## src/rtl/n8_pkg.sv

```systemverilog
// Shared definitions for the N8 serial gamepad reader: bit positions and FSM states.
package n8_pkg;

    localparam int N8_BITS = 8;

    // Shift order from the pad, index 0 arrives first
    localparam int BTN_A      = 0;
    localparam int BTN_B      = 1;
    localparam int BTN_SELECT = 2;
    localparam int BTN_START  = 3;
    localparam int BTN_UP     = 4;
    localparam int BTN_DOWN   = 5;
    localparam int BTN_LEFT   = 6;
    localparam int BTN_RIGHT  = 7;

    typedef enum logic [2:0] {
        ST_LATCH,
        ST_LOW,
        ST_HIGH,
        ST_DONE,
        ST_IDLE
    } n8_state_t;

endpackage

```

## src/rtl/n8_sync.sv

```systemverilog
// Two-flop synchronizer for the pad data line; resets to 1 (line idle, nothing pressed).
module n8_sync (
    input  logic clk,
    input  logic reset,
    input  logic d,
    output logic q
);

    logic meta;

    always_ff @(posedge clk) begin
        if (reset) begin
            meta <= 1'b1;
            q    <= 1'b1;
        end else begin
            meta <= d;
            q    <= meta;
        end
    end

endmodule

```

## src/rtl/n8_reader.sv

```systemverilog
// N8 pad reader: drives latch/pulse, shifts in 8 active-low bits, publishes a whole frame at once.
// Optional N8_FRAME_FILTER_EN: per-button two-frame agreement, all-pressed frame reads as disconnect.
module n8_reader
    import n8_pkg::*;
#(
    parameter int LATCH_CYCLES = 600,
    parameter int HALF_CYCLES  = 150,
    parameter int POLL_CYCLES  = 833333
) (
    input  logic clk,
    input  logic reset,
    input  logic n8_data,
    output logic n8_latch,
    output logic n8_pulse,
    output logic n8_a,
    output logic n8_b,
    output logic n8_select,
    output logic n8_start,
    output logic n8_up,
    output logic n8_down,
    output logic n8_left,
    output logic n8_right,
    output logic frame_valid
);

    localparam int CMAX = (LATCH_CYCLES > HALF_CYCLES) ? LATCH_CYCLES : HALF_CYCLES;
    localparam int CW   = $clog2(CMAX + 1);
    localparam int PW   = $clog2(POLL_CYCLES + 1);

    localparam logic [CW-1:0] LATCH_LAST = CW'(LATCH_CYCLES);
    localparam logic [CW-1:0] HALF_LAST  = CW'(HALF_CYCLES - 1);
    localparam logic [PW-1:0] POLL_LAST  = PW'(POLL_CYCLES);

    n8_state_t          st;
    logic [CW-1:0]      cnt;
    logic [PW-1:0]      pcnt;
    logic [2:0]         bit_idx;
    logic [N8_BITS-1:0] sr;
    logic [N8_BITS-1:0] sr_smp;
    logic [N8_BITS-1:0] raw;
    logic [N8_BITS-1:0] btn;
    logic [N8_BITS-1:0] btn_next;
    logic               data_s;

    n8_sync u_sync (
        .clk   (clk),
        .reset (reset),
        .d     (n8_data),
        .q     (data_s)
    );

`ifdef N8_FRAME_FILTER_EN
    logic [N8_BITS-1:0] prev;
    logic [N8_BITS-1:0] agree;
`endif

    // Shift register with the bit being sampled this cycle already folded in, so the
    // last bit of a frame reaches the outputs on the same edge that enters DONE.
    always_comb begin
        sr_smp          = sr;
        sr_smp[bit_idx] = data_s;
        raw             = ~sr_smp;
`ifdef N8_FRAME_FILTER_EN
        agree    = ~(raw ^ prev);
        btn_next = (&raw) ? '0 : ((agree & raw) | (~agree & btn));
`else
        btn_next = raw;
`endif
    end

    // In LATCH, cnt counts the high cycles 1..LATCH_CYCLES; the reset cycle is cnt=0 with
    // latch still low, so the first high cycle is the first one after reset releases.
    // pcnt is 1 in the first latch cycle, so the next latch lands exactly POLL_CYCLES later.
    always_ff @(posedge clk) begin
        if (reset) begin
            st          <= ST_LATCH;
            cnt         <= '0;
            pcnt        <= '0;
            bit_idx     <= '0;
            sr          <= '0;
            btn         <= '0;
            n8_latch    <= 1'b0;
            n8_pulse    <= 1'b0;
            frame_valid <= 1'b0;
`ifdef N8_FRAME_FILTER_EN
            prev        <= '0;
`endif
        end else begin
            frame_valid <= 1'b0;
            pcnt        <= pcnt + 1'b1;
            case (st)
                ST_LATCH: begin
                    if (cnt == LATCH_LAST) begin
                        st       <= ST_LOW;
                        cnt      <= '0;
                        bit_idx  <= '0;
                        n8_latch <= 1'b0;
                    end else begin
                        cnt      <= cnt + 1'b1;
                        n8_latch <= 1'b1;
                    end
                end
                ST_LOW: begin
                    if (cnt == HALF_LAST) begin
                        cnt <= '0;
                        sr  <= sr_smp;
                        if (bit_idx == 3'd7) begin
                            st          <= ST_DONE;
                            btn         <= btn_next;
                            frame_valid <= 1'b1;
`ifdef N8_FRAME_FILTER_EN
                            prev        <= (&raw) ? '0 : raw;
`endif
                        end else begin
                            st       <= ST_HIGH;
                            n8_pulse <= 1'b1;
                        end
                    end else begin
                        cnt <= cnt + 1'b1;
                    end
                end
                ST_HIGH: begin
                    if (cnt == HALF_LAST) begin
                        st       <= ST_LOW;
                        cnt      <= '0;
                        bit_idx  <= bit_idx + 1'b1;
                        n8_pulse <= 1'b0;
                    end else begin
                        cnt <= cnt + 1'b1;
                    end
                end
                ST_DONE: begin
                    st <= ST_IDLE;
                end
                ST_IDLE: begin
                    if (pcnt >= POLL_LAST) begin
                        st       <= ST_LATCH;
                        cnt      <= CW'(1);
                        pcnt     <= PW'(1);
                        n8_latch <= 1'b1;
                    end
                end
                default: begin
                    st <= ST_IDLE;
                end
            endcase
        end
    end

    assign n8_a      = btn[BTN_A];
    assign n8_b      = btn[BTN_B];
    assign n8_select = btn[BTN_SELECT];
    assign n8_start  = btn[BTN_START];
    assign n8_up     = btn[BTN_UP];
    assign n8_down   = btn[BTN_DOWN];
    assign n8_left   = btn[BTN_LEFT];
    assign n8_right  = btn[BTN_RIGHT];

endmodule

```

## config.mk

```make
export PLATFORM = asap7
export DESIGN_NAME = n8_reader
export DESIGN_NICKNAME = d
export VERILOG_FILES = /design/src/rtl/n8_pkg.sv /design/src/rtl/n8_sync.sv /design/src/rtl/n8_reader.sv
export SDC_FILE = /design/constraint.sdc
export NUM_CORES = 1
export LEC_CHECK = 0
export ABC_AREA = 1
export CAP_MARGIN = 10
export CORE_UTILIZATION = 63
export CORNER = TC
export DETAILED_ROUTE_END_ITERATION = 10
export DONT_BUFFER_PORTS = 1
export PLACE_DENSITY = 0.9
export SLEW_MARGIN = 20
export SYNTH_ARGS = -nofsm -noshare
export SYNTH_HDL_FRONTEND = slang
export SYNTH_HIERARCHICAL = 1
export SYNTH_MINIMUM_KEEP_SIZE = 0
export SYNTH_SLANG_ARGS = --single-unit
```

## constraint.sdc

```tcl
# times in ps, capacitances in fF
create_clock -name clk -period 288 [get_ports clk]
set_clock_uncertainty 10 [all_clocks]
set_input_delay 28.8 -clock clk [delete_from_list [all_inputs] [get_ports clk]]
set_output_delay 28.8 -clock clk [all_outputs]
set_load 2 [all_outputs]
```

### Word level (Yosys, flattened, before mapping)

Index checks and enable logic that the tools add are counted.

* add/sub/neg operators: 3
* order comparisons: 3
* eq/ne operators: 11
* reduce and logical (&&, ||, !) cells: 15
* bitwise operators: 3
* mux-type cells: 26

Operator list (count)
* 20-bit two-way mux: 2
* 10-bit two-way mux: 3
* 10-bit case mux with 3 select lines: 1
* 20-bit by 1-bit adder with 20-bit output, second input constant: 1
* 20-bit greater-or-equal comparator, second input constant: 1
* 3-bit two-way mux: 6
* 3-bit case mux with 4 select lines: 1
* 10-bit by 1-bit adder with 10-bit output, second input constant: 1
* 10-bit == test, second input constant: 1
* 10-bit by 8-bit == test with 1-bit output, second input constant: 1
* 2-bit inequality test, second input constant: 5
* 8-bit bitwise mux: 1
* 1-bit two-way mux: 8
* 8-bit inverter: 1
* 4-bit AND reduction: 2
* 3-bit == test, second input constant: 2
* 3-bit case mux with 2 select lines: 1
* 2-bit AND reduction: 3
* 3-bit AND reduction: 2
* 2-bit nonzero test: 3
* 3-bit by 4-bit < comparator with 1-bit output, second input constant: 1
* 1-bit case mux with 2 select lines: 2
* 3-bit by 1-bit adder with 3-bit output, second input constant: 1
* 1-bit demux with 3-bit select: 1
* other kinds (9): 10

* bits of input ports: 3
* flip-flop bits (word level): 57
* output and inout bits: 11
* logic and storage cells: 72

### Depth between registers and ports, before layout

Gate-level depths: netlist (run 1).

* depth in word-level cells: 6
* depth in mapped cells: 9
* depth with buffers taken out: 9

### By module

The synthesis (run 1) kept the hierarchy.

Modules (own cells, without submodules)
* n8_reader: instances 1, cells each 388, sequential area each 16.038 sq um, area an instance 48.216 sq um
* n8_sync: instances 1, cells each 7, sequential area each 0.583 sq um, area an instance 1.021 sq um

### Worst setup path before layout (run 1)

Ideal clock, no wire load.

* kind: reg2reg
* start: register pcnt[16]
* end: register pcnt[16]
* stages on the path, launching flop included: 9
* path slack: 24.5 ps
* period minus slack after synthesis: 263.5 ps
* data required time: 257.7 ps
* buffers on the path: 1
* setup time: 20.3 ps
* data arrival time: 233.2 ps
* cells stage by stage: DFFHQNx1 NAND2x1 NOR2x1 NAND2x1 NOR2x1 OAI21x1 NAND2x1 BUFx6f NOR2x2

* word-level cells in the longest chain between the ends: 3
* elaborated cells on any way between the ends: 4
* classes of those cells: add/sub (1); order compare (1); mux (2)

Ends and longest elaborated chain
* from (decl): RTL line n8_reader.sv:36 `logic [PW-1:0] pcnt;`
* from (signal assigned): RTL line n8_reader.sv:90 `pcnt <= pcnt + 1'b1;`
* 20-bit by 1-bit adder with 20-bit output or 20-bit greater-or-equal comparator (tied branches): RTL line n8_reader.sv:90, n8_reader.sv:136
* 20-bit two-way mux: RTL line n8_reader.sv:136 `if (pcnt >= POLL_LAST) begin`
* 20-bit two-way mux *: RTL line n8_reader.sv:91 `case (st)`

Every way passes the cells marked *; elsewhere a longest branch is shown, timed or not.
A chain may end at the register's enable or synchronous reset.

### Worst setup path after layout (run 1)

* start: register st[2]
* end: register cnt[4]

* word-level cells in the longest chain between the ends: 4
* elaborated cells on any way between the ends: 9
* classes of those cells: eq/ne (4); mux (1); reduce/logical (4)

Ends and longest elaborated chain
* from (decl): RTL line n8_reader.sv:34 `n8_state_t st;`
* from (signal assigned): RTL line n8_reader.sv:76 `st <= ST_LATCH;`
* from (signal assigned): RTL line n8_reader.sv:94 `st <= ST_LOW;`
* from (signal assigned): RTL line n8_reader.sv:108 `st <= ST_DONE;`
* 3-bit by 2-bit == test with 1-bit output or 3-bit by 1-bit == test with 1-bit output (tied branches): RTL line n8_reader.sv:91
* 2-bit OR reduction (no line)
* 3-bit nonzero test (no line)
* 2-bit AND reduction (no line)
* to (signal assigned): RTL line n8_reader.sv:99 `cnt <= cnt + 1'b1;`
* to (signal assigned): RTL line n8_reader.sv:119 `cnt <= cnt + 1'b1;`
* to (signal assigned): RTL line n8_reader.sv:129 `cnt <= cnt + 1'b1;`
* to (decl): RTL line n8_reader.sv:35 `logic [CW-1:0] cnt;`

Parallel ways exist; a longest one is shown, timed or not.

==> results.toml, run 1 <==
[hold_path]
holdPathEnd = "n8_pulse$_SDFFE_PP0P_"
min-delay-start = "reset"
min_path_type = "primary input to register"
hold_depth = 2

[timing]
fin_crit_sh = 0.978
hold_viol = 0
finalWorstSetupSlack_ps = 6.44
tightest_slew_ps = 165
setup_viol = 0
timing.setup.tns_ps = 0
fmax_mhz = 3550
max-slew-margin-rel = 0.485
finalCriticalPeriod_ps = 282
slew_viol_final = 0

[placed_design]
hpwl_um = 546
gp_congestion = 0.554
placed_area_sq_um = 51.5
placed_cells = 466
place_ws_ps = 11.2
port-buffer-count = 0

[critical_path]
crit-reg2reg-capture = "cnt[4]$_SDFFE_PP0P_"
worst-setup-path-type = "register to register"
r2r-start = "st[2]$_SDFFE_PP0P_"
required_ps = 325
crit_path_max_fanout = 7
r2r_setup_slack_ps = 6
rr_worst_depth = 8
cp-start-kind = "register"
endpoint_kind = "register"
arrival_ps = 318

[die]
fp.dieW_um = 10.8
coreArea_sq_um = 76.0
start_util = 0.647
num_rows = 32
die_y_um = 10.8
io_pins = 14
dieArea_sq_um = 118

[final_layout]
final_cell_area_sq_um = 55.1
mostFrequentLayoutCell = "DFFHQNx1"
final_util = 0.724
finalNetCount = 432
syn_to_final_growth_pct = 11.8
layout_common_cells = "DFFHQNx1, NAND2x1, NOR2x1"
diodes = 0
layout-drive-gt1-share = 0.320
instances_no_fill = 498

[pwr]
p_switching_uw = 229
clkPwrFrac = 0.330
power_frac_comb = 0.290
powerDensity_nw_per_um2 = 12700
p_leak_uw = 0.0542
max-vdd-ir-drop_mv = 4.15
p_sw_frac = 0.327
p_int_uw = 471
power_frac_seq = 0.380

[yosys]
ys_seq_area_frac = 0.338
synth_nets = 398
synth_cell_types = 30
syn-mean-instance-area_sq_um = 0.125
synth_warnings = 33
synth.ff_latch_count = 57
synth.cell_area_sq_um = 49.2
synthCells = 395

[global_routing]
grt_pass1_vias = 3058
grt_pass1_wl_mm = 1.28
grt_overflow_total = 0
grtUsageTotal = 0.0809
grt_max_degree = 27

[clocking]
clk_latency_ps = 63
htreeDepth = 3
clock_sinks = 57
cts_root_buf = "BUFx2"
tritoncts = "done"
numCtsBuffers = 9
path_clk_slew_ps = 31
clk_path_buf_depth = 2

[detailed_routing]
wl_m3_um = 396
avgViaCountPerCell = 6.36
drt-m2-wl_um = 278
firstDrtPassIters = 4
vias = 3168
antenna_left = 0
drcViolationCount = 0
wirelength_um = 748
route.m4.wl_um = 58
drt_iter0_markers = 67
wl_per_cell_um = 1.50

[outcome]
outcome = "completed"

[run]
maxCapViolations = 0
## Yosys cell counts, drive strengths merged
library cell  number  area, sq um
INV               59         2.93
NAND3              3        0.481
AOI21             30         3.50
AND3              12         1.05
XOR2              16         2.57
NOR3               2        0.321
NAND2             51         4.75
OR3                6        0.554
NOR2              58         5.83
AO21              18         1.57
OA21              21         2.14
OR4                4        0.408
BUF               12         1.36
OAI21             21         2.45
DFFHQN            57         16.6
XNOR2              2        0.335
AND4              12         1.22
AND2              11         1.14
## metal layers
layer,up-vias,part of all wire,GRT usage
M2,1693,0.37,0.173
M4,17,0.078,0.0214
M3,129,0.53,0.168
M6,0,0,0
M7,-,0,0
M5,0,0.020,0.0309
M1,1329,-,-
## stage by stage
| step | power, uW | hold slack [ps] |
|---|---|---|
| 2_1_floorplan | 442 | 23.1 |
| 3_3_place_gp | 452 | 19.6 |
| 3_5_place_dp | 455 | 17.8 |
| 4_1_cts | 680 | 14.4 |
| 5_1_grt | 716 | 14.3 |
| 6_report | 700 | 14.6 |
## how the worst max path moves through the flow
stage / startpoint / to / cells past startpoint
6_report: st[2]$_SDFFE_PP0P_ / cnt[4]$_SDFFE_PP0P_ / 8
3_5_place_dp: cnt[0]$_SDFFE_PP0P_ / cnt[4]$_SDFFE_PP0P_ / 7
3_3_place_gp: cnt[0]$_SDFFE_PP0P_ / st[0]$_SDFFE_PP0P_ / 8
4_1_cts: cnt[0]$_SDFFE_PP0P_ / cnt[4]$_SDFFE_PP0P_ / 7
2_1_floorplan: pcnt[16]$_SDFF_PP0_ / pcnt[16]$_SDFF_PP0_ / 8
5_1_grt: cnt[4]$_SDFFE_PP0P_ / st[0]$_SDFFE_PP0P_ / 8
## area by class of cell
class                   instances  area [sq um]
multi-input cells             267          28.4
well taps                      64          1.87
flip-flops and latches         57          16.6
clock inverters                 1        0.0729
clock buffers                  15          2.13
fillers                       341          21.0
inverters                      59          2.93
repair buffers                 35          3.05
## sequential cells by signal (all words and copies together) (netlist names), 3 cells and up
name,flops
btn,8
st,3
cnt,10
bit_idx,3
pcnt,20
sr,8
## critical path, stage by stage, from the launching register on
cell	delay (ps)
DFFHQNx1	66
INVx2	15
OR3x2	47
NAND2x2	17
OAI21x1	19
NAND2x2	32
BUFx3	34
NAND2x1	13
AOI21x1	12
## power groups by stage
stage	sequential (uW)	clock [uW]	combinational (uW)
floorplan	277	0	165
global placement	277	0	175
detailed placement	277	0	178
CTS	267	232	182
global route	266	240	210
finish	266	231	203
## repair_timing
| action | in CTS | in global routing |
|---|---|---|
| gates resized for setup | 0 | 1 |
| hold buffers | 5 | 0 |
| endpoints found under the setup margin | 0 | 15 |
| setup buffers | 0 | 11 |
| hold endpoints to repair | 31 | 0 |
## kinds of logic after synthesis
kind of cell | synth area share
XOR/XNOR | 0.0589
buffers and inverters | 0.0871
AND/OR/NAND/NOR | 0.320
flip-flops | 0.338
AO/OA/AOI/OAI | 0.196
Power figures use the tool's default switching activity.
==> inputs of run 2 (changes only) <==
--- a/config.mk
+++ b/config.mk
@@ -12,6 +12,7 @@
 export DETAILED_ROUTE_END_ITERATION = 10
 export DONT_BUFFER_PORTS = 1
 export PLACE_DENSITY = 0.9
+export SETUP_SLACK_MARGIN = 50.0
 export SLEW_MARGIN = 20
 export SYNTH_ARGS = -nofsm -noshare
 export SYNTH_HDL_FRONTEND = slang
==> constraint.sdc (replaced) <==
# times in ps, capacitances in fF
create_clock -name clk -period 288 [get_ports clk]
set_clock_uncertainty 10 [all_clocks]
set_input_delay 14.4 -clock clk [delete_from_list [all_inputs] [get_ports clk]]
set_output_delay 14.4 -clock clk [all_outputs]
set_load 2 [all_outputs]
==> run 2 against run 1 <==
Compared with the run above: the run now ends with hold timing unresolved; routed wire length rose by 40%; combinational power rose by 35%; non-clock buffer count rose by 65; global-route usage rose by 2.0 points; register-to-register slack improved by 8 ps; first-iteration DRC count fell by 22%; largest cell class unchanged; largest power group is now combinational cells; highest routed layer unchanged.
==> results.toml, run 2 (synthesized netlist as in run 1, its figures left out) <==
[clocking]
clk_path_buf_depth = 2
postCtsHoldBufs = 14
path_clk_slew_ps = 35
clk_latency_ps = 66
clock_sinks = 57
htreeDepth = 3
numCtsBuffers = 9
tritoncts = "done"
cts_root_buf = "BUFx2"

[die]
die_y_um = 10.8
dieArea_sq_um = 118
fp.dieW_um = 10.8
coreArea_sq_um = 76.0
io_pins = 14
start_util = 0.647
num_rows = 32

[critical_path]
cp-start-kind = "register"
crit_buf_inv = 1
critical_path.top_delay_family = "flip-flops"
cpMostUsedCell = "NAND2x1"
crit_path_cell_trace = "NAND2x1 > AO21x1 > NAND2x1 > OAI21x1 > OAI21x1 > NAND2x1 > BUFx10 > NOR2x2"
max_stage_delay_ps = 74
crit_path_max_fanout = 6
crit_slowest_cell = "DFFHQNx1"
endpoint_kind = "register"
required_ps = 329
worst-setup-path-type = "register to register"
arrival_ps = 315

[placed_design]
gp_congestion = 0.547
hpwl_um = 526
port-buffer-count = 0
place_ws_ps = 15.1

[detailed_routing]
avgViaCountPerCell = 6.50
drt_iter0_markers = 52
wl_per_cell_um = 1.86
vias = 3667
route.m4.wl_um = 93
drt-m2-wl_um = 334
antenna_left = 0
wirelength_mm = 1.05
top_layer_used = "M5"
wl_m3_um = 597
drcViolationCount = 0
firstDrtPassIters = 4

[final_layout]
reg_top3 = "pcnt x20, cnt x10"
largest_register_ffs = 20
layout-drive-gt1-share = 0.464
finalNetCount = 498
mostFrequentLayoutCell = "BUFx3"
syn_to_final_growth_pct = 29.3
diodes = 0
layout_common_cells = "BUFx3, DFFHQNx1, NOR2x1"
largest-register = "pcnt"

[global_routing]
grt_overflow_total = 0
grt_pass1_vias = 3506
grtUsageTotal = 0.101
grt_pass1_wl_mm = 1.58
grt_max_degree = 27

[timing]
finalCriticalPeriod_ps = 274
fin_crit_sh = 0.950
hold_viol = 24
finalWorstSetupSlack_ps = 14.5
timing.setup.tns_ps = 0
tightest_slew_ps = 61.7
hold_ws_ps = -68.0
fmax_mhz = 3660
rsz0062_at_grt = "true"
setup_viol = 0
max-slew-margin-rel = 0.807
slew_viol_final = 0

[outcome]
violations = "hold timing"
outcome = "complete, but fails checks"

[pwr]
max-vdd-ir-drop_mv = 4.78
powerDensity_nw_per_um2 = 12400
p_leak_uw = 0.0712

[run]
maxCapViolations = 0

[hold_path]
min_path_type = "primary input to register"
-- run 2: cell count changes in the layout (fill, tap and decap cells not counted), sizes merged --
cell   before  now
BUF        50  112
INV        60   63
NAND2      51   52
-- run 2: layout make-up --
class | count | area [sq um]
clock buffers | 12 | 1.97
clock inverters | 4 | 0.408
repair buffers | 100 | 9.42
multi-input cells | 268 | 30.4
fillers | 274 | 12.4
flip-flops and latches | 57 | 16.6
well taps | 64 | 1.87
inverters | 59 | 3.02
-- run 2: what timing repair did --
action / CTS / global route
gates resized for setup: 29 / 12
pin swaps: 49 / 34
setup endpoints to repair: 54 / 55
hold endpoints to repair: 36 / 24
cloned: 3 / 1
setup buffers: 51 / 18
-- run 2: path summary, 6_finish.rpt --
| path | startpoint | to | slack, ps | cells after the start |
|---|---|---|---|---|
| max | pcnt[0]$_SDFF_PP0_ | pcnt[7]$_SDFF_PP0_ | 14 | 8 |
| max reg2reg | pcnt[0]$_SDFF_PP0_ | pcnt[7]$_SDFF_PP0_ | 14 | 8 |
| min reg2reg | n8_pulse$_SDFFE_PP0P_ | n8_pulse$_SDFFE_PP0P_ | 56 | 2 |
| min | reset | bit_idx[0]$_SDFFE_PP0P_ | -68 | 1 |
-- run 2: layer usage --
metal / vias to the layer above / global-route usage
M3: 225 / 0.228
M6: 0 / 0
M7: - / 0
M2: 1955 / 0.206
M4: 27 / 0.0264
M5: 0 / 0.0271
M1: 1460 / -
-- run 2: per-stage QoR --
step | total power [uW] | utilization | instances | area (sq um)
after detailed placement | 465 | 0.676 | 461 | 51.4
after CTS | 762 | 0.806 | 545 | 61.3
after global placement | 463 | 0.676 | 461 | 51.4
final | 793 | 0.837 | 564 | 63.7
after global routing | 808 | 0.837 | 564 | 63.7
after floorplan | 451 | - | 395 | 49.7
-- run 2: where the power goes --
| group | switching (uW) | internal, uW |
|---|---|---|
| Sequential | 13.2 | 254 |
| Clock | 108 | 143 |
| Combinational | 152 | 123 |
| Total | 273 | 519 |
